This run uses the ASAP7 PDK with modified .lib files. The gates' delay, capacitance and power values were changed, so the results differ from those of the original ASAP7. The other PDK files (.lef, .gds, wire RC) are unchanged.

===== src/rtl/mem_port_arbiter.sv =====
// Two-requester arbiter for the single-port unified memory of the multicycle
// RV32I core. The instruction-fetch (IF) and load/store (LS) paths compete
// for the memory. The winner's request is latched and the memory is driven
// until mem_ready. Read data and a completion pulse then go back to the owner.
// A watchdog aborts an access that never completes and flags bus_err.
module mem_port_arbiter #(
  parameter int ADDR_W  = 32,
  parameter int DATA_W  = 32,
  parameter int RR_EN   = 1,   // 1: round-robin on ties, 0: LS wins ties
  parameter int TIMEOUT = 16   // max BUSY cycles before abort, 0 disables
) (
  input  logic              arb_clk,
  input  logic              arb_rst,
  // instruction-fetch requester
  input  logic              if_req,
  input  logic [ADDR_W-1:0] if_addr,
  output logic              if_gnt,
  output logic              if_rvalid,
  output logic [DATA_W-1:0] if_rdata,
  // load/store requester
  input  logic              ls_req,
  input  logic              ls_we,
  input  logic [ADDR_W-1:0] ls_addr,
  input  logic [DATA_W-1:0] ls_wdata,
  output logic              ls_gnt,
  output logic              ls_done,
  output logic [DATA_W-1:0] ls_rdata,
  // abort indication, pulses together with if_rvalid/ls_done
  output logic              bus_err,
  // memory side
  output logic              mem_en,
  output logic              mem_we,
  output logic [ADDR_W-1:0] mem_addr,
  output logic [DATA_W-1:0] mem_wdata,
  input  logic [DATA_W-1:0] mem_rdata,
  input  logic              mem_ready
);

  localparam int WAIT_W = (TIMEOUT < 1) ? 1 : $clog2(TIMEOUT + 1);
  localparam logic [WAIT_W-1:0] WAIT_LAST = WAIT_W'((TIMEOUT > 0) ? TIMEOUT - 1 : 0);

  typedef enum logic { S_IDLE, S_BUSY } state_t;
  typedef enum logic { OWN_IF, OWN_LS } owner_t;

  state_t              state_q;
  owner_t              owner_q;
  owner_t              last_owner_q;
  logic [WAIT_W-1:0]   wait_cnt_q;

  logic                if_gnt_q;
  logic                ls_gnt_q;
  logic                if_rvalid_q;
  logic                ls_done_q;
  logic                bus_err_q;
  logic                mem_en_q;
  logic                mem_we_q;
  logic [ADDR_W-1:0]   mem_addr_q;
  logic [DATA_W-1:0]   mem_wdata_q;
  logic [DATA_W-1:0]   if_rdata_q;
  logic [DATA_W-1:0]   ls_rdata_q;

  logic                win_ls_d;
  logic                timeout_hit_d;

  // Pick the winner of the current IDLE arbitration.
  always_comb begin
    // NOTE: every always_comb output gets a default first so no path can leave it unassigned and infer a latch.
    win_ls_d = 1'b0;
    if (ls_req && !if_req) begin
      win_ls_d = 1'b1;
    end else if (ls_req && if_req) begin
      win_ls_d = (RR_EN != 0) ? (last_owner_q == OWN_IF) : 1'b1;
    end
  end

  // Watchdog expiry: this BUSY cycle is the last one allowed.
  assign timeout_hit_d = (TIMEOUT > 0) && (wait_cnt_q == WAIT_LAST);

  // Arbitration FSM with registered grant, completion and memory outputs.
  always_ff @(posedge arb_clk or posedge arb_rst) begin
    if (arb_rst) begin
      state_q      <= S_IDLE;
      owner_q      <= OWN_IF;
      last_owner_q <= OWN_LS;   // first tie after reset goes to IF
      wait_cnt_q   <= '0;
      if_gnt_q     <= 1'b0;
      ls_gnt_q     <= 1'b0;
      if_rvalid_q  <= 1'b0;
      ls_done_q    <= 1'b0;
      bus_err_q    <= 1'b0;
      mem_en_q     <= 1'b0;
      mem_we_q     <= 1'b0;
      mem_addr_q   <= '0;
      mem_wdata_q  <= '0;
      if_rdata_q   <= '0;
      ls_rdata_q   <= '0;
    end else begin
      // NOTE: sequential state uses non-blocking assignments so every register samples pre-edge values.
      if_gnt_q    <= 1'b0;
      ls_gnt_q    <= 1'b0;
      if_rvalid_q <= 1'b0;
      ls_done_q   <= 1'b0;
      bus_err_q   <= 1'b0;

      case (state_q)
        S_IDLE: begin
          if (if_req || ls_req) begin
            state_q    <= S_BUSY;
            mem_en_q   <= 1'b1;
            wait_cnt_q <= '0;
            if (win_ls_d) begin
              owner_q     <= OWN_LS;
              ls_gnt_q    <= 1'b1;
              mem_we_q    <= ls_we;
              mem_addr_q  <= ls_addr;
              mem_wdata_q <= ls_wdata;
            end else begin
              owner_q    <= OWN_IF;
              if_gnt_q   <= 1'b1;
              mem_we_q   <= 1'b0;      // fetches are always reads
              mem_addr_q <= if_addr;
            end
          end
        end

        S_BUSY: begin
          // mem_ready wins over an expiring watchdog on the same edge.
          if (mem_ready || timeout_hit_d) begin
            state_q      <= S_IDLE;
            mem_en_q     <= 1'b0;
            mem_we_q     <= 1'b0;
            wait_cnt_q   <= '0;
            last_owner_q <= owner_q;
            bus_err_q    <= !mem_ready;
            if (owner_q == OWN_IF) begin
              if_rvalid_q <= 1'b1;
              if (mem_ready) begin
                if_rdata_q <= mem_rdata;
              end
            end else begin
              ls_done_q <= 1'b1;
              if (mem_ready && !mem_we_q) begin
                ls_rdata_q <= mem_rdata;
              end
            end
          end else if (TIMEOUT > 0) begin
            wait_cnt_q <= wait_cnt_q + WAIT_W'(1);
          end
        end

        default: state_q <= S_IDLE;
      endcase
    end
  end

  assign if_gnt    = if_gnt_q;
  assign ls_gnt    = ls_gnt_q;
  assign if_rvalid = if_rvalid_q;
  assign ls_done   = ls_done_q;
  assign bus_err   = bus_err_q;
  assign if_rdata  = if_rdata_q;
  assign ls_rdata  = ls_rdata_q;
  assign mem_en    = mem_en_q;
  assign mem_we    = mem_we_q;
  assign mem_addr  = mem_addr_q;
  assign mem_wdata = mem_wdata_q;

endmodule


===== config.mk =====
export PLATFORM = asap7
export DESIGN_NAME = mem_port_arbiter
export DESIGN_NICKNAME = d
export VERILOG_FILES = /design/src/rtl/mem_port_arbiter.sv
export SDC_FILE = /design/constraint.sdc
export NUM_CORES = 1
export LEC_CHECK = 0
export BC_NLDM_LIB_FILES = /design/modified/asap7sc7p5t_AO_RVT_FF_nldm_211120.lib /design/modified/asap7sc7p5t_INVBUF_RVT_FF_nldm_220122.lib /design/modified/asap7sc7p5t_OA_RVT_FF_nldm_211120.lib /design/modified/asap7sc7p5t_SIMPLE_RVT_FF_nldm_211120.lib /design/modified/asap7sc7p5t_SEQ_RVT_FF_nldm_220123.lib
export BUFFER_PORTS_ARGS = -buffer_cell BUFx2_ASAP7_75t_R
export CORE_MARGIN = 2
export CORE_UTILIZATION = 25
export CORNER = BC
export CTS_CLUSTER_SIZE = 10
export DETAILED_ROUTE_END_ITERATION = 10
export PLACE_DENSITY = 0.58
export SLEW_MARGIN = 20
export SYNTH_ARGS = -nofsm -noshare
export SYNTH_HDL_FRONTEND = slang
export SYNTH_SLANG_ARGS = --single-unit

===== constraint.sdc =====
# times in ps, capacitances in fF
create_clock -name arb_clk -period 460 [get_ports arb_clk]
set_clock_uncertainty 10 [all_clocks]
set_input_delay 69 -clock arb_clk [delete_from_list [all_inputs] [get_ports arb_clk]]
set_output_delay 69 -clock arb_clk [all_outputs]
set_load 1 [all_outputs]

===== asap7_excerpts/config.mk =====
# Excerpt of asap7/config.mk
# The design's config.mk overrides what is set with ?=.
export DONT_USE_CELLS          = *x1p*_ASAP7* *xp*_ASAP7*
export DONT_USE_CELLS          += SDF* ICG*
export IO_PLACER_H             ?= M4
export IO_PLACER_V             ?= M5
export PLACE_DENSITY ?= 0.60
export MIN_ROUTING_LAYER       ?= M2
export MIN_CLK_ROUTING_LAYER   ?= M4
export MAX_ROUTING_LAYER       ?= M7

===== asap7_excerpts/tech.lef =====
# Excerpt of asap7/lef/asap7_tech_1x_201209.lef
LAYER M1
  TYPE ROUTING ;
  DIRECTION VERTICAL ;
  PITCH 0.036 ;
  WIDTH 0.018 ;
END M1
LAYER M2
  TYPE ROUTING ;
  DIRECTION HORIZONTAL ;
  WIDTH 0.018 ;
  PITCH 0.045 0.036 ;
END M2
LAYER M3
  TYPE ROUTING ;
  DIRECTION VERTICAL ;
  PITCH 0.036 ;
  WIDTH 0.018 ;
END M3
LAYER M4
  TYPE ROUTING ;
  DIRECTION HORIZONTAL ;
  PITCH 0.048 ;
  WIDTH 0.024 ;
END M4
LAYER M5
  TYPE ROUTING ;
  DIRECTION VERTICAL ;
  PITCH 0.048 ;
  WIDTH 0.024 ;
END M5
LAYER M6
  TYPE ROUTING ;
  DIRECTION HORIZONTAL ;
  PITCH 0.064 ;
  WIDTH 0.032 ;
END M6
LAYER M7
  TYPE ROUTING ;
  DIRECTION VERTICAL ;
  PITCH 0.064 ;
  WIDTH 0.032 ;
  TYPE ROUTING ;
  DIRECTION VERTICAL ;
END M7
# Excerpt of asap7/lef/asap7sc7p5t_28_R_1x_220121a.lef
SITE asap7sc7p5t
  CLASS CORE ;
  SIZE 0.054 BY 0.270 ;
END asap7sc7p5t

===== asap7_excerpts/setRC.tcl =====
# Excerpt of asap7/setRC.tcl
# Resistance in kohm and capacitance in fF, per um of wire. Final timing uses extracted values instead.
set_layer_rc -layer M2 -resistance 4.62311E-02 -capacitance 1.84542E-01
set_layer_rc -layer M3 -resistance 3.63251E-02 -capacitance 1.53955E-01
set_layer_rc -layer M4 -resistance 2.03083E-02 -capacitance 1.89434E-01
set_layer_rc -layer M5 -resistance 1.93005E-02 -capacitance 1.71593E-01
set_layer_rc -layer M6 -resistance 1.18619E-02 -capacitance 1.76146E-01
set_layer_rc -layer M7 -resistance 1.25311E-02 -capacitance 1.47030E-01
set_wire_rc -signal -resistance 3.23151E-02 -capacitance 1.73323E-01
set_wire_rc -clock -resistance 5.13971E-02 -capacitance 1.44549E-01

===== asap7_excerpts/modified/cells.lib =====
/* modified .lib: these are not the original PDK's values */
/* An excerpt, not the whole library; the values are the modified ones that the flow read. Cells:
   for some kinds of gate, the type with the most instances after synthesis of the first run. Some
   cells of the worst setup path after synthesis of the first run are included. Delay tables are
   given for some arcs of that path, cut to the rows and columns near its slews and loads. The other
   tables are samples, cut to their first index points. Units and nominal conditions, the same in
   each file, are given once. Everything else is left out. */
/* /design/modified/asap7sc7p5t_AO_RVT_FF_nldm_211120.lib (modified) */
library (asap7sc7p5t_AO_RVT_FF_nldm_211120) {
  delay_model : table_lookup;
  capacitive_load_unit (1,ff);
  leakage_power_unit : "1pW";
  time_unit : "1ps";
  voltage_unit : "1V";
  nom_voltage : 0.77;
  lu_table_template (delay_template_7x7_x1) {
    variable_1 : input_net_transition;
    variable_2 : total_output_net_capacitance;
  }
  cell (AO21x1_ASAP7_75t_R) {
    area : 0.08748;
    pin (Y) {
      direction : output;
      function : "(A1 * A2) + (B)";
      max_capacitance : 46.08;
      timing () {
        related_pin : "A2";
        timing_sense : positive_unate;
        timing_type : combinational;
        cell_fall (delay_template_7x7_x1) {
          index_1 ("5, 10, 20, 40");
          index_2 ("0.72, 1.44, 2.88, 5.76");
          values ( \
            "23.5257, 27.3025, 33.8696, 45.8753", \
            "25.917, 29.6794, 36.2256, 48.2452", \
            "30.4342, 34.2493, 40.8514, 52.8746", \
            "36.8363, 40.7609, 47.4296, 59.7158" \
          );
        }
      }
    }
    pin (A1) {
      direction : input;
      capacitance : 0.545607;
      rise_capacitance : 0.545607;
      fall_capacitance : 0.538205;
    }
    pin (A2) {
      direction : input;
      capacitance : 0.558072;
      rise_capacitance : 0.558072;
      fall_capacitance : 0.557921;
    }
    pin (B) {
      direction : input;
      capacitance : 0.558327;
      rise_capacitance : 0.5516;
      fall_capacitance : 0.558327;
    }
  }
  cell (AO222x2_ASAP7_75t_R) {
    area : 0.17496;
    leakage_power () {
      value : 88.4306;
    }
    pin (Y) {
      direction : output;
      function : "(A1 * A2) + (B1 * B2) + (C1 * C2)";
      max_capacitance : 92.16;
    }
    pin (A1) {
      direction : input;
      capacitance : 0.538568;
      rise_capacitance : 0.531751;
      fall_capacitance : 0.538568;
    }
    pin (A2) {
      direction : input;
      capacitance : 0.50853;
      rise_capacitance : 0.50853;
      fall_capacitance : 0.508403;
    }
    pin (B1) {
      direction : input;
      capacitance : 0.535192;
      rise_capacitance : 0.528963;
      fall_capacitance : 0.535192;
    }
    pin (B2) {
      direction : input;
      capacitance : 0.49435;
      rise_capacitance : 0.49435;
      fall_capacitance : 0.493566;
    }
    pin (C1) {
      direction : input;
      capacitance : 0.574079;
      rise_capacitance : 0.574079;
      fall_capacitance : 0.573988;
    }
    pin (C2) {
      direction : input;
      capacitance : 0.536231;
      rise_capacitance : 0.536231;
      fall_capacitance : 0.529918;
    }
  }
  cell (AOI21x1_ASAP7_75t_R) {
    area : 0.11664;
    pin (Y) {
      direction : output;
      function : "(!A1 * !B) + (!A2 * !B)";
      max_capacitance : 23.04;
      timing () {
        related_pin : "A2";
        timing_sense : negative_unate;
        timing_type : combinational;
        cell_rise (delay_template_7x7_x1) {
          index_1 ("20, 40");
          index_2 ("0.36, 0.72");
          values ( \
            "16.3472, 18.417", \
            "20.4509, 22.9452" \
          );
        }
      }
    }
    pin (A1) {
      direction : input;
      capacitance : 1.09102;
      rise_capacitance : 1.07649;
      fall_capacitance : 1.09102;
    }
    pin (A2) {
      direction : input;
      capacitance : 0.958998;
      rise_capacitance : 0.958179;
      fall_capacitance : 0.958998;
    }
    pin (B) {
      direction : input;
      capacitance : 1.09263;
      rise_capacitance : 1.09263;
      fall_capacitance : 1.09043;
    }
  }
}
/* /design/modified/asap7sc7p5t_INVBUF_RVT_FF_nldm_220122.lib (modified) */
library (asap7sc7p5t_INVBUF_RVT_FF_nldm_211120) {
  lu_table_template (delay_template_7x7_x1) {
    variable_1 : input_net_transition;
    variable_2 : total_output_net_capacitance;
  }
  cell (BUFx2_ASAP7_75t_R) {
    area : 0.0729;
    leakage_power () {
      value : 40.0102;
    }
    pin (Y) {
      direction : output;
      function : "A";
      max_capacitance : 92.16;
      timing () {
        related_pin : "A";
        timing_sense : positive_unate;
        timing_type : combinational;
        cell_rise (delay_template_7x7_x1) {
          index_1 ("5, 10, 20");
          index_2 ("1.44, 2.88, 5.76");
          values ( \
            "14.2446, 16.8118, 21.3641", \
            "15.9563, 18.5169, 23.0719", \
            "18.9895, 21.5342, 26.0777" \
          );
        }
      }
    }
    pin (A) {
      direction : input;
      capacitance : 0.542419;
      rise_capacitance : 0.542419;
      fall_capacitance : 0.542104;
    }
  }
  cell (INVx1_ASAP7_75t_R) {
    area : 0.04374;
    leakage_power () {
      value : 12.3942;
    }
    pin (Y) {
      direction : output;
      function : "!A";
      max_capacitance : 46.08;
      timing () {
        related_pin : "A";
        timing_sense : negative_unate;
        timing_type : combinational;
        cell_rise (delay_template_7x7_x1) {
          index_1 ("5, 10");
          index_2 ("0.72, 1.44");
          values ( \
            "6.12619, 8.45559", \
            "7.86955, 10.4392" \
          );
        }
      }
    }
    pin (A) {
      direction : input;
      capacitance : 0.683716;
      rise_capacitance : 0.683678;
      fall_capacitance : 0.683716;
    }
  }
}
/* /design/modified/asap7sc7p5t_OA_RVT_FF_nldm_211120.lib (modified) */
library (asap7sc7p5t_OA_RVT_FF_nldm_211120) {
  lu_table_template (delay_template_7x7_x1) {
    variable_1 : input_net_transition;
    variable_2 : total_output_net_capacitance;
  }
  power_lut_template (power_template_7x7_x1) {
    variable_1 : input_transition_time;
    variable_2 : total_output_net_capacitance;
  }
  cell (OA21x2_ASAP7_75t_R) {
    area : 0.10206;
    leakage_power () {
      value : 43.8054;
    }
    pin (Y) {
      direction : output;
      function : "(A1 * B) + (A2 * B)";
      max_capacitance : 92.16;
      timing () {
        related_pin : "A1";
        timing_sense : positive_unate;
        timing_type : combinational;
        cell_rise (delay_template_7x7_x1) {
          index_1 ("5, 10, 20");
          index_2 ("1.44, 2.88");
          values ( \
            "17.9893, 20.9", \
            "19.6702, 22.5816", \
            "22.893, 25.7744" \
          );
        }
      }
      internal_power () {
        related_pin : "B";
        when : "(!A1 * A2)";
        rise_power (power_template_7x7_x1) {
          index_1 ("5, 10, 20");
          index_2 ("1.44, 2.88, 5.76");
          values ( \
            "0.179091, 0.187379, 0.196615", \
            "0.174225, 0.181962, 0.191689", \
            "0.170302, 0.175839, 0.17925" \
          );
        }
      }
    }
    pin (A1) {
      direction : input;
      capacitance : 0.562705;
      rise_capacitance : 0.555209;
      fall_capacitance : 0.562705;
    }
    pin (A2) {
      direction : input;
      capacitance : 0.590126;
      rise_capacitance : 0.590126;
      fall_capacitance : 0.590063;
    }
    pin (B) {
      direction : input;
      capacitance : 0.579052;
      rise_capacitance : 0.579052;
      fall_capacitance : 0.572619;
    }
  }
}
/* /design/modified/asap7sc7p5t_SIMPLE_RVT_FF_nldm_211120.lib (modified) */
library (asap7sc7p5t_SIMPLE_RVT_FF_nldm_250407) {
  lu_table_template (delay_template_7x7) {
    variable_1 : input_net_transition;
    variable_2 : total_output_net_capacitance;
  }
  power_lut_template (power_template_7x7) {
    variable_1 : input_transition_time;
    variable_2 : total_output_net_capacitance;
  }
  cell (AND2x2_ASAP7_75t_R) {
    area : 0.08748;
    cell_leakage_power : 32.9002;
    leakage_power () {
      value : 32.9002;
    }
    pin (Y) {
      direction : output;
      function : "(A * B)";
      max_capacitance : 92.16;
      timing () {
        related_pin : "A";
        timing_sense : positive_unate;
        timing_type : combinational;
        cell_rise (delay_template_7x7) {
          index_1 ("5, 10");
          index_2 ("1.44, 2.88, 5.76");
          values ( \
            "17.885, 20.9474, 26.2301", \
            "19.0787, 22.1382, 27.414" \
          );
        }
      }
    }
    pin (A) {
      direction : input;
      capacitance : 0.605114;
      rise_capacitance : 0.605114;
      fall_capacitance : 0.593033;
    }
    pin (B) {
      direction : input;
      capacitance : 0.617402;
      rise_capacitance : 0.616469;
      fall_capacitance : 0.617402;
    }
  }
  cell (NAND2x1_ASAP7_75t_R) {
    area : 0.08748;
    cell_leakage_power : 40.1625;
    leakage_power () {
      value : 40.1625;
    }
    pin (Y) {
      direction : output;
      function : "(!A) + (!B)";
      max_capacitance : 46.08;
      timing () {
        related_pin : "A";
        timing_sense : negative_unate;
        timing_type : combinational;
        cell_rise (delay_template_7x7) {
          index_1 ("5, 10");
          index_2 ("0.72, 1.44");
          values ( \
            "14.3466, 18.0508", \
            "17.3789, 21.1052" \
          );
        }
      }
      internal_power () {
        related_pin : "B";
        rise_power (power_template_7x7) {
          index_1 ("5, 10");
          index_2 ("0.72, 1.44, 2.88");
          values ( \
            "0.227913, 0.249183, 0.268644", \
            "0.20787, 0.226324, 0.247788" \
          );
        }
      }
    }
    pin (A) {
      direction : input;
      capacitance : 0.895553;
      rise_capacitance : 0.895553;
      fall_capacitance : 0.867607;
    }
    pin (B) {
      direction : input;
      capacitance : 0.896856;
      rise_capacitance : 0.89552;
      fall_capacitance : 0.896856;
    }
  }
  cell (NOR2x1_ASAP7_75t_R) {
    area : 0.08748;
    cell_leakage_power : 22.019;
    leakage_power () {
      value : 22.019;
    }
    pin (Y) {
      direction : output;
      function : "(!A * !B)";
      max_capacitance : 46.08;
      timing () {
        related_pin : "A";
        timing_sense : negative_unate;
        timing_type : combinational;
        cell_rise (delay_template_7x7) {
          index_1 ("5, 10, 20");
          index_2 ("0.72, 1.44, 2.88");
          values ( \
            "8.58054, 10.9695, 15.642", \
            "10.1218, 12.587, 17.2829", \
            "12.1074, 15.0466, 20.2645" \
          );
        }
      }
    }
    pin (A) {
      direction : input;
      capacitance : 0.91513;
      rise_capacitance : 0.88431;
      fall_capacitance : 0.91513;
    }
    pin (B) {
      direction : input;
      capacitance : 0.92752;
      rise_capacitance : 0.92752;
      fall_capacitance : 0.925873;
    }
  }
  cell (OR2x2_ASAP7_75t_R) {
    area : 0.08748;
    cell_leakage_power : 52.3315;
    leakage_power () {
      value : 52.3315;
    }
    pin (Y) {
      direction : output;
      function : "(A) + (B)";
      max_capacitance : 92.16;
      timing () {
        related_pin : "B";
        timing_sense : positive_unate;
        timing_type : combinational;
        cell_fall (delay_template_7x7) {
          index_1 ("10, 20, 40");
          index_2 ("1.44, 2.88");
          values ( \
            "24.2705, 27.6292", \
            "28.4205, 31.7604", \
            "34.7374, 38.1992" \
          );
        }
      }
    }
    pin (A) {
      direction : input;
      capacitance : 0.499484;
      rise_capacitance : 0.488515;
      fall_capacitance : 0.499484;
    }
    pin (B) {
      direction : input;
      capacitance : 0.497677;
      rise_capacitance : 0.497677;
      fall_capacitance : 0.49718;
    }
  }
  cell (OR4x1_ASAP7_75t_R) {
    area : 0.10206;
    pin (Y) {
      direction : output;
      function : "(A) + (B) + (C) + (D)";
      max_capacitance : 46.08;
      timing () {
        related_pin : "B";
        timing_sense : positive_unate;
        timing_type : combinational;
        cell_fall (delay_template_7x7) {
          index_1 ("40, 80");
          index_2 ("0.72, 1.44, 2.88");
          values ( \
            "42.0263, 46.1087, 52.6496", \
            "50.3548, 54.5201, 61.2245" \
          );
        }
      }
    }
    pin (A) {
      direction : input;
      capacitance : 0.571529;
      rise_capacitance : 0.571529;
      fall_capacitance : 0.570181;
    }
    pin (B) {
      direction : input;
      capacitance : 0.533871;
      rise_capacitance : 0.523865;
      fall_capacitance : 0.533871;
    }
    pin (C) {
      direction : input;
      capacitance : 0.532731;
      rise_capacitance : 0.521709;
      fall_capacitance : 0.532731;
    }
    pin (D) {
      direction : input;
      capacitance : 0.548485;
      rise_capacitance : 0.536503;
      fall_capacitance : 0.548485;
    }
  }
  cell (TIEHIx1_ASAP7_75t_R) {
    area : 0.04374;
    cell_leakage_power : 0.467017;
    leakage_power () {
      value : 0.467017;
    }
    pin (H) {
      direction : output;
      function : "1";
    }
  }
}
/* /design/modified/asap7sc7p5t_SEQ_RVT_FF_nldm_220123.lib (modified) */
library (asap7sc7p5t_SEQ_RVT_FF_nldm_220123) {
  lu_table_template (delay_template_7x7) {
    variable_1 : input_net_transition;
    variable_2 : total_output_net_capacitance;
  }
  power_lut_template (passive_power_template_7x1) {
    variable_1 : input_transition_time;
  }
  cell (DFFASRHQNx1_ASAP7_75t_R) {
    area : 0.37908;
    leakage_power () {
      value : 101.056;
    }
    pin (QN) {
      direction : output;
      function : "IQN";
      max_capacitance : 46.08;
      timing () {
        related_pin : "CLK";
        timing_sense : non_unate;
        timing_type : rising_edge;
        cell_fall (delay_template_7x7) {
          index_1 ("5, 10");
          index_2 ("1.44, 2.88, 5.76");
          values ( \
            "59.8522, 69.1998, 83.4571", \
            "62.1273, 71.4759, 85.7289" \
          );
        }
      }
    }
    pin (CLK) {
      direction : input;
      capacitance : 0.362269;
      rise_capacitance : 0.362269;
      fall_capacitance : 0.36213;
      internal_power () {
        when : "(!D * !RESETN * !SETN * !QN)";
        rise_power (passive_power_template_7x1) {
          index_1 ("5, 10");
          values ( \
            "0.36795, 0.362626" \
          );
        }
      }
    }
    pin (D) {
      direction : input;
      capacitance : 0.448869;
      rise_capacitance : 0.448869;
      fall_capacitance : 0.446768;
    }
    pin (RESETN) {
      direction : input;
      capacitance : 0.578094;
      rise_capacitance : 0.578094;
      fall_capacitance : 0.576218;
    }
    pin (SETN) {
      direction : input;
      capacitance : 0.838411;
      rise_capacitance : 0.836719;
      fall_capacitance : 0.838411;
    }
    ff (IQN,IQNN) {
      clear : "!SETN";
      clocked_on : "CLK";
      next_state : "!D";
      preset : "!RESETN";
    }
  }
}

The following results are with the modified .lib, not the original.
# Yosys cells after proc, flatten, opt, wreduce, memory -nomap -nowiden
# Cells that the tools add are included.
[classes]
addsub = 1
n_eq_ne = 3
n_mux = 29
bitwise = 3
reduce_logical = 14
[ops]
columns = ["op", "n"]
rows = [
  ["32-bit 2-to-1 mux", 1],
  ["1-bit 2-to-1 mux", 22],
  ["5-bit 2-to-1 mux", 2],
  ["5-bit one-hot mux with 2 select lines", 1],
  ["4-bit AND reduction", 2],
  ["1-bit one-hot mux with 2 select lines", 3],
  ["2-bit AND reduction", 3],
  ["5-bit by 1-bit adder with 5-bit output, second input constant", 1],
  ["5-bit by 4-bit == test with 1-bit output, second input constant", 1],
  ["1-bit logical AND", 3],
  ["1-bit zero test", 3],
  ["1-bit NOT", 3],
  ["3-bit AND reduction", 1],
  ["1-bit logical OR", 2],
  ["2-bit by 1-bit inequality test with 1-bit output, second input constant", 1],
  ["2-bit inequality test, second input constant", 1],
]
[word_totals]
reg_bits = 143
input_bits = 134
out_inout_bits = 135
wordCells = 65

# Logic depth before layout (Yosys ltp)
# Gate-level depths: netlist of the first run.
[logic_depth]
word_depth = 6
ltp_mapped = 7
depth_no_buf = 4

# Least setup slack after synthesis of the first run
# OpenSTA, ideal clock, no wires.
[synth_path]
path_type = "register to register"
start = "reg wait_cnt_q[1]"
end = "reg last_owner_q"
setup_ps = 24.2
arrival_time_ps = 210.1
t_required_ps = 425.8
slack_ps = 215.7
stages_incl_launch_ff = 5
n_path_buf = 0
synth_period_minus_slack_ps = 244.3
cell_sequence = "DFFASRHQNx1 > OR4x1 > OR2x2 > AO21x1 > AOI21x1"
[synth_via]
elab_chain_len = 3
[synth_lines]
columns = ["item", "line_no", "rtl"]
rows = [
  ["start, declared", "48", "logic [WAIT_W-1:0] wait_cnt_q;"],
  ["start signal, assigned", "147", "wait_cnt_q <= wait_cnt_q + WAIT_W'(1);"],
  ["5-bit by 4-bit == test with 1-bit output", "77", "assign timeout_hit_d = (TIMEOUT > 0) && (wait_cnt_q == WAIT_LAST);"],
  ["1-bit logical OR", "128", "if (mem_ready || timeout_hit_d) begin"],
  ["2-bit AND reduction (no line)", "n/a", ""],
  ["end signal, assigned", "133", "last_owner_q <= owner_q;"],
  ["end, declared", "47", "owner_t last_owner_q;"],
]
# No other way between the ends.
# A chain may end at the register's enable or synchronous reset.

# Worst setup path in the final report of the first run
[layout_path]
start = "reg state_q"
end = "reg mem_addr_q[1] (netlist: mem_addr[1])"
[layout_via]
elab_chain_len = 2
[layout_lines]
columns = ["item", "line_no", "rtl"]
rows = [
  ["start, declared", "45", "state_t state_q;"],
  ["start signal, assigned", "82", "state_q <= S_IDLE;"],
  ["start signal, assigned", "108", "state_q <= S_BUSY;"],
  ["start signal, assigned", "129", "state_q <= S_IDLE;"],
  ["1-bit NOT (no line)", "n/a", ""],
  ["2-bit AND reduction (no line)", "n/a", ""],
  ["end signal, assigned", "115", "mem_addr_q <= ls_addr;"],
  ["end signal, assigned", "121", "mem_addr_q <= if_addr;"],
  ["end, declared", "57", "logic [ADDR_W-1:0] mem_addr_q;"],
]
# No other way between the ends.

# The excerpt's cells in the synthesized netlist of the first run
[synth_cells_by_type]
columns = ["lib_cell", "n", "area_um2"]
rows = [
  ["INVx1", 144, 6.299],
  ["DFFASRHQNx1", 143, 54.208],
  ["OA21x2", 98, 10.002],
  ["NAND2x1", 75, 6.561],
  ["OR2x2", 34, 2.974],
  ["BUFx2", 28, 2.041],
  ["AO222x2", 23, 4.024],
  ["AOI21x1", 10, 1.166],
  ["AO21x1", 8, 0.700],
  ["AND2x2", 4, 0.350],
  ["NOR2x1", 4, 0.350],
  ["OR4x1", 3, 0.306],
  ["TIEHIx1", 1, 0.044],
  ["types not in the excerpt (11)", 29, 3.455],
  ["total", 604, 92.481],
]

# Cell delays on the worst setup path before layout of the first run
# OpenSTA, ideal clock, no wires.
[synth_launch]
path_type = "register to register"
launch_clk_at_ps = 0.0
[synth_arcs]
columns = ["lib_cell", "arc", "edge_in_out", "in_slew_ps", "fanout", "load_cap_fF", "arc_delay_ps", "t_out_ps"]
rows = [
  ["DFFASRHQNx1", "CLK->QN", "rise->fall", 0.0, 6, 4.40, 74.5, 74.5],
  ["OR4x1", "B->Y", "fall->fall", 50.4, 4, 2.45, 52.9, 127.4],
  ["OR2x2", "B->Y", "fall->fall", 26.6, 2, 1.10, 29.7, 157.1],
  ["AO21x1", "A2->Y", "fall->fall", 10.4, 3, 2.50, 34.7, 191.8],
  ["AOI21x1", "A2->Y", "fall->rise", 27.1, 1, 0.45, 18.4, 210.1],
]
[synth_capture]
arrival_time_ps = 210.1
t_required_ps = 425.8
slack_ps = 215.7

The following results are with the modified .lib, not the original.
==> flow_summary.ini, run 1 <==
[global_route]
overflow = 0
grt_pass1_wl_mm = 3.86
grt_pass1_vias = 6506
grt_max_degree = 65
grt_use_total_pct = 5.79

[layout]
drive_gt1_share_pct = 47.6
regArea_um2 = 54.2
area_delta_synth_final_pct = 37.4
multiInputGateArea_um2 = 29.2
layout_commonest_cell = BUFx2
post-route-util_pct = 35.1
nNetsFinal = 1172
final_cell_mix = 302 x BUFx2, 148 x INVx1, 143 x DFFASRHQNx1, 143 x TIEHIx1, 98 x OA21x2
antenna_cells = 0
final.fill_count = 1793
stdcell_count = 1191

[power]
leakage_nw = 28.7
power.density_nw_per_um2 = 13900
p_total_mw = 1.76
ir_drop_uv = 2760

[sta]
finalMaxSlewViolations = 0
final-setup-viol-count = 0
period_share_pct = 90.4
max_freq_mhz = 2400
worst_pin_slew_ps = 176
period_needed_ps = 416
worst_hold_slack_ps = 6.52
relSlewSlack_pct = 44.9
setup_tns_ps = 0
rsz0062_at_grt = false
hold_violations = 0

[cts]
cts_htree_levels = 4
cts_buffers = 17
clk_latency_ps = 68
cts.clk_slew.worst_paths_ps = 14
clk_path_buf_depth = 2
ctsResizeCount = 0
cts.sinks = 143
clock-root-buffer = BUFx4
cts_tree = done

[synth]
synth_top_area_share_pct = 58.6
synth.area.top_cells = DFFASRHQNx1 59%, OA21x2 11%, NAND2x1 7.1%
syn_inst = 604
ys_types = 24
yosysSeqAreaShare_pct = 58.6
synth_top_cell_by_area = DFFASRHQNx1
postSynthAreaPerCell_um2 = 0.153
synth_warnings = 1
ys_seq_elements = 143
syn_area_um2 = 92.5

[floorplan]
die_y_um = 23.2
rows = 70
io_pins = 269
die_width_um = 23.2
fp.dieArea_um2 = 540
initial_core_util_pct = 25.5
core_um2 = 362

[run_status]
outcome = completed

[placement]
io_buffer_count = 268
post-dp-hpwl_mm = 1.95
gp_congestion = 0.545
place_inst = 1126

[drt]
viasPerCell = 5.88
drt-initial-drc-count = 103
wl_per_cell_um = 2.18
ant_nets = 0
drc_errors = 0
dr.pass1.iters = 3
via_count = 7002
postRouteWirelength_mm = 2.60

[setup_path]
start_kind = register
critPathArrivalTime_ps = 463
required_ps = 507
critPathKind = reg2reg
critPathMaxFanout = 38
r2r_setup_slack_ps = 44
cp-end-kind = register

[run]
drv_cap = 0

[hold_path]
hp-class = in2async
-- final timing paths --
path	startpoint	to	depth (start not counted)
worst min-delay path	arb_rst	mem_wdata[19]	3
worst min register to register	mem_addr[27]	mem_addr[27]	1
worst max register to register	state_q	mem_addr[1]	5
max in group asynchronous	arb_rst	ls_rdata[21]	4
min in group arb_clk	ls_we	mem_we	2
worst max-delay path	state_q	mem_addr[1]	5
-- timing repair --
item | CTS | global route
endpoints found under the hold margin | 24 | 37
setup buffers | 0 | 0
setup endpoints to repair | 0 | 0
hold buffers | 14 | 19
-- cells by family (layout without fill, tap and decap cells) --
| group | count (synthesis) | in the layout | synth area share (%) |
|---|---|---|---|
| buffers and inverters | 179 | 484 | 9.77 |
| AOI/OAI and AO/OA | 156 | 156 | 19.6 |
| DFF | 143 | 143 | 58.6 |
| and+or+nand+nor | 125 | 125 | 11.9 |
| other | 1 | 143 | 0.0473 |
-- state kept, by name, summed over array words and instances (netlist names) --
register      count
ls_rdata         32
mem_en            1
if_rvalid         1
ls_done           1
if_gnt            1
last_owner_q      1
mem_wdata        32
ls_gnt            1
owner_q           1
mem_we            1
state_q           1
wait_cnt_q        5
bus_err           1
mem_addr         32
if_rdata         32
-- critical path: stages (launching register included) --
cell	delay (ps)
DFFASRHQNx1	95
AND2x2	39
OAI21x1	36
INVx1	96
BUFx6f	46
AO222x2	69
-- metal layers --
layer	share of wire [%]	track usage, %	up-vias	wire length, um
M2	37	12.0	3745	964
M7	0	0	-	0
M1	-	-	2618	-
M4	16	4.69	163	406
M6	0	0	0	0
M5	7.6	2.89	0	197
M3	40	9.44	476	1030
-- per-stage QoR --
step | cell area, um^2 | setup slack, ps
detailed placement | 120 | 40.0
global route | 127 | 25.1
finish | 127 | 44.0
floorplan | 98.7 | 33.1
global placement | 120 | 41.6
CTS | 126 | 46.7
-- Yosys cell counts (all sizes together) --
cell type	number
AO32	2
AND2	4
TIEHI	1
AO222	23
AND3	1
AOI21	10
OR4	3
OAI21	4
AOI22	9
OA211	1
NAND2	75
DFFASRHQN	143
AO21	8
AO22	1
INV	145
OR3	3
OA21	98
NOR2	5
OR2	34
BUF	34
-- cell type report --
cell class	count	share of cell area [%]
Sequential cell	143	42.7
Multi-Input combinational cell	281	23.0
Clock buffer	20	2.89
Tap cell	140	3.21
Timing Repair Buffer	307	17.8
Tie cell	143	4.92
Inverter	145	5.02
Clock inverter	12	0.528
-- power breakdown --
| group | leakage, nW | total (mW) | switching [mW] | internal [mW] |
|---|---|---|---|---|
| sequential | 9.12 | 0.813 | 0.0866 | 0.727 |
| clock | 1.71 | 0.373 | 0.154 | 0.218 |
| combinational | 17.9 | 0.578 | 0.254 | 0.323 |
| total | 28.7 | 1.76 | 0.495 | 1.27 |
Power figures use the tool's default switching activity.
==> run 2: changes to the inputs <==
--- a/config.mk
+++ b/config.mk
@@ -7,12 +7,13 @@
 export LEC_CHECK = 0
 export BC_NLDM_LIB_FILES = /design/modified/asap7sc7p5t_AO_RVT_FF_nldm_211120.lib /design/modified/asap7sc7p5t_INVBUF_RVT_FF_nldm_220122.lib /design/modified/asap7sc7p5t_OA_RVT_FF_nldm_211120.lib /design/modified/asap7sc7p5t_SIMPLE_RVT_FF_nldm_211120.lib /design/modified/asap7sc7p5t_SEQ_RVT_FF_nldm_220123.lib
 export BUFFER_PORTS_ARGS = -buffer_cell BUFx2_ASAP7_75t_R
+export CAP_MARGIN = 20
 export CORE_MARGIN = 2
 export CORE_UTILIZATION = 25
 export CORNER = BC
 export CTS_CLUSTER_SIZE = 10
 export DETAILED_ROUTE_END_ITERATION = 10
-export PLACE_DENSITY = 0.58
+export PLACE_DENSITY = 0.5
 export SLEW_MARGIN = 20
 export SYNTH_ARGS = -nofsm -noshare
 export SYNTH_HDL_FRONTEND = slang
The following results are with the modified .lib, not the original.
==> run 2 against run 1 <==
Effect of this change: register-to-register slack improved by 68 ps; sequential power barely moved; core utilization rose by 0.076 points; sequential share of layout area fell by 0.093 points; global-route usage barely moved; highest routed layer unchanged; clock power rose by 4%; worst hold slack got worse by 0.56 ps; power rose by 0.92%; largest power group unchanged; largest cell class unchanged; wire length fell by 0.62%; non-clock buffer count did not move.
==> flow_summary.ini, run 2 (synthesis gave the netlist of run 1 again) <==
[setup_path]
required_ps = 497
critPathArrivalTime_ps = 385
cp-end-kind = register
critPathKind = reg2reg
start_kind = register
critPathMaxFanout = 64

[power]
leakage_nw = 28.8
p_total_mw = 1.78
pwr-share-seq_pct = 45.8
switching_share_pct = 28.2
ir_drop_uv = 3210
power.share.clock_pct = 21.9
power.density_nw_per_um2 = 14000
power_switching_mw = 0.502
p_int_mw = 1.28
combPwrFrac_pct = 32.3

[cts]
cts.sinks = 143
clk_latency_ps = 68
cts_tree = done
clk_path_buf_depth = 2
clock-root-buffer = BUFx4
cts_setup_buffers = 0
cts_buffers = 17
cts.clk_slew.worst_paths_ps = 13
cts_htree_levels = 4

[sta]
finalWorstSetupSlack_ps = 112
hold_violations = 0
worst_pin_slew_ps = 217
period_share_pct = 75.7
rsz0062_at_grt = false
setup_tns_ps = 0
relSlewSlack_pct = 32.3
max_freq_mhz = 2870
finalMaxSlewViolations = 0
final-setup-viol-count = 0
period_needed_ps = 348

[floorplan]
io_pins = 269
initial_core_util_pct = 25.5
die_width_um = 23.2
fp.dieArea_um2 = 540
die_y_um = 23.2
rows = 70
core_um2 = 362

[layout]
drive_gt1_share_pct = 48.0
layout_commonest_cell = BUFx2
final_cell_mix = 301 x BUFx2, 144 x INVx1, 143 x DFFASRHQNx1, 143 x TIEHIx1, 98 x OA21x2
nNetsFinal = 1172
area_delta_synth_final_pct = 37.7
antenna_cells = 0

[run]
drv_cap = 0

[drt]
ant_nets = 0
viasPerCell = 5.83
drt-initial-drc-count = 155
drc_errors = 0
wl_per_cell_um = 2.17
via_count = 6940
dr.pass1.iters = 4
postRouteWirelength_mm = 2.58

[hold_path]
hp-class = in2async

[global_route]
grt_pass1_vias = 6487
grt_pass1_wl_mm = 3.85
grt_max_degree = 90
grt_use_total_pct = 5.80
overflow = 0

[run_status]
outcome = completed

[placement]
gp_congestion = 0.546
dp_slack_ps = 132
io_buffer_count = 268
post-dp-hpwl_mm = 1.93
==> run 2: changes by cell type in the layout (fill, tap and decap cells not counted) <==
cell,delta
BUFx4f,+2
INVx2,+1
BUFx2,-1
INVx4,+2
BUFx6f,+1
INVx1,-4
BUFx3,-1
==> run 2: routing by layer <==
layer  wire length, um  vias up  GRT usage [%]
M1                   -     2618              -
M2                1000     3731           12.2
M3                 980      430           9.21
M4                 386      161           4.74
M5                 215        0           3.01
M6                   0        0              0
M7                   0        -              0
==> run 2: stage by stage <==
stage | instance area, um^2 | hold slack, ps | instances | util (%)
global placement | 120 | 49.6 | 1126 | 33.2
floorplan | 98.7 | 47.7 | 746 | -
detailed placement | 120 | 50.1 | 1126 | 33.2
CTS | 127 | 0.191 | 1184 | 35.0
finish | 127 | 5.96 | 1191 | 35.2
global route | 127 | 5.14 | 1191 | 35.2
==> run 2: final timing paths <==
kind	from	end	cells past startpoint	slack [ps]
setup / recovery	state_q	if_rdata[0]	4	112
hold / removal	arb_rst	mem_wdata[21]	3	6
setup reg to reg	state_q	if_rdata[0]	4	112
hold reg to reg	mem_addr[26]	mem_addr[26]	1	51
max in group asynchronous	arb_rst	mem_wdata[30]	4	315
min in group arb_clk	ls_addr[4]	mem_addr[4]	2	12
==> run 2: cell type report <==
class / instances / area, um^2
Fill cell: 1815 / 235
Sequential cell: 143 / 54.2
Multi-Input combinational cell: 281 / 29.2
Timing Repair Buffer: 307 / 22.6
Inverter: 145 / 6.39
Tie cell: 143 / 6.25
Tap cell: 140 / 4.08
Clock buffer: 21 / 3.83
Clock inverter: 11 / 0.729
==> run 2: power by group through the flow <==
stage / clock network [mW] / logic (mW) / registers (mW)
4_1_cts: 0.402 / 0.586 / 0.816
2_1_floorplan: 0 / 0.348 / 0.819
3_3_place_gp: 0 / 0.578 / 0.826
6_report: 0.389 / 0.576 / 0.815
5_1_grt: 0.418 / 0.620 / 0.824
3_5_place_dp: 0 / 0.579 / 0.825
==> run 2: what timing repair did <==
action	CTS	global route
hold endpoints to repair	54	12
resized for setup	0	0
endpoints found under the setup margin	0	0
hold buffers	26	7
==> run 2: critical path, stage by stage, from the launching register on <==
cell,delay (ps)
DFFASRHQNx1,94
OR3x2,54
BUFx6f,21
NAND2x1,56
OA21x2,26
==> run 3: changes to the inputs <==
==> constraint.sdc (replaced) <==
# times in ps, capacitances in fF
create_clock -name arb_clk -period 370 [get_ports arb_clk]
set_clock_uncertainty 10 [all_clocks]
set_input_delay 55.5 -clock arb_clk [delete_from_list [all_inputs] [get_ports arb_clk]]
set_output_delay 55.5 -clock arb_clk [all_outputs]
set_load 1 [all_outputs]
The following results are with the modified .lib, not the original.
==> run 3 against run 2 <==
Effect of this change: die area unchanged; clock power is 22% higher; core utilization grew 2.5 points; combinational power increased by 31%; flip-flop and latch count stayed put; clock-buffer cell count rose by 5; cell area grew 7.2%; non-clock buffer count increased by 125.
==> flow_summary.ini, run 3 (synthesis gave the netlist of run 1 again) <==
[run_status]
outcome = completed

[global_route]
grt_use_total_pct = 5.91
grt_pass1_wl_mm = 3.99
grt_pass1_vias = 6969
overflow = 0
grt_max_degree = 63

[drt]
ant_nets = 0
viasPerCell = 5.77
drc_errors = 0
dr.pass1.iters = 4
wl_m2_mm = 1.02
postRouteWirelength_mm = 2.68
via_count = 7586
wl_per_cell_um = 2.04
wl_m3_mm = 1.12
wl_m4_um = 369
drt-initial-drc-count = 173
top_layer = M5

[setup_path]
critPathKind = reg2reg
timing.rr.start = state_q
start_kind = register
critPathMaxFanout = 24
critPathArrivalTime_ps = 374
cp-end-kind = register
r2r_setup_slack_ps = 35
startpoint = state_q
required_ps = 409

[layout]
nNetsFinal = 1297
area_delta_synth_final_pct = 47.7
final_cell_mix = 429 x BUFx2, 145 x INVx1, 143 x DFFASRHQNx1, 143 x TIEHIx1, 98 x OA21x2
final.fill_count = 1840
antenna_cells = 0
stdcell_count = 1315
drive_gt1_share_pct = 53.4
layout_commonest_cell = BUFx2

[power]
pwr-share-seq_pct = 45.2
leakage_nw = 31.5
power.density_nw_per_um2 = 16400
p_int_mw = 1.62
switching_share_pct = 27.7
power_switching_mw = 0.621
power.share.clock_pct = 21.2
ir_drop_uv = 3720
combPwrFrac_pct = 33.6

[placement]
gp_congestion = 0.543
place_inst = 1129
io_buffer_count = 268
post-dp-hpwl_mm = 1.97

[cts]
clk_latency_ps = 68
clock-root-buffer = BUFx4
clk_path_buf_depth = 2
cts.sinks = 143
cts_htree_levels = 4
cts.clk_slew.worst_paths_ps = 12
cts_buffers = 17
cts_tree = done

[sta]
period_needed_ps = 335
relSlewSlack_pct = 50.3
finalMaxSlewViolations = 0
setup_tns_ps = 0
final-setup-viol-count = 0
max_freq_mhz = 2990
worst_pin_slew_ps = 159
rsz0062_at_grt = false
hold_violations = 0
period_share_pct = 90.5

[floorplan]
core_um2 = 362
die_y_um = 23.2
fp.dieArea_um2 = 540
initial_core_util_pct = 25.5
rows = 70
die_width_um = 23.2
io_pins = 269

[hold_path]
hp-class = in2async

[run]
drv_cap = 0
==> run 3: path summary, 6_finish.rpt <==
kind,end,cells after the start
setup / recovery,mem_addr[7],5
hold / removal,ls_rdata[10],3
setup reg to reg,mem_addr[7],5
hold reg to reg,mem_addr[30],1
max in group asynchronous,mem_addr[20],4
min in group arb_clk,mem_addr[30],3
==> run 3: power by group through the flow <==
| stage | logic, mW | clock network (mW) | registers [mW] |
|---|---|---|---|
| after global routing | 0.809 | 0.512 | 1.03 |
| after CTS | 0.757 | 0.491 | 1.02 |
| after floorplan | 0.433 | 0 | 1.01 |
| after detailed placement | 0.721 | 0 | 1.03 |
| final | 0.754 | 0.476 | 1.01 |
| after global placement | 0.720 | 0 | 1.03 |
==> run 3: repair_timing <==
action                                 4_1_cts  5_1_grt
endpoints found under the hold margin      145       56
setup buffers                                0        0
gates resized for setup                      0        0
hold buffers                               108       47
==> run 3: layer usage <==
metal	vias to the layer above	global-route usage [%]
M1	2867	-
M3	491	10.1
M5	0	2.50
M6	0	0
M4	148	4.21
M7	-	0
M2	4080	12.7
==> run 3: final cells by class <==
class | instances | area, um^2 | area share (%)
repair buffers | 432 | 32.0 | 23.4
clock buffers | 26 | 4.16 | 3.04
inverters | 145 | 6.39 | 4.68
clock inverters | 5 | 0.292 | 0.213
tie cells | 143 | 6.25 | 4.58
multi-input cells | 281 | 29.2 | 21.4
flip-flops and latches | 143 | 54.2 | 39.7
well taps | 140 | 4.08 | 2.99
==> run 3: per-stage QoR <==
step | utilization [%] | hold slack [ps] | total power [mW] | setup slack [ps] | area [um^2]
after floorplan | - | 47.6 | 1.45 | 126 | 98.7
final | 37.7 | 2.70 | 2.24 | 35.0 | 137
after global routing | 37.7 | 0.0550 | 2.35 | 21.9 | 137
after CTS | 36.8 | 0.00831 | 2.26 | 39.0 | 133
after global placement | 33.4 | 49.5 | 1.75 | 56.5 | 121
after detailed placement | 33.4 | 49.7 | 1.75 | 55.3 | 121
==> run 3: critical path, stage by stage (launching register included) <==
cell	delay, ps
DFFASRHQNx1	93
INVx2	14
AO21x2	63
NOR2x2	55
AO222x2	59
BUFx2	16
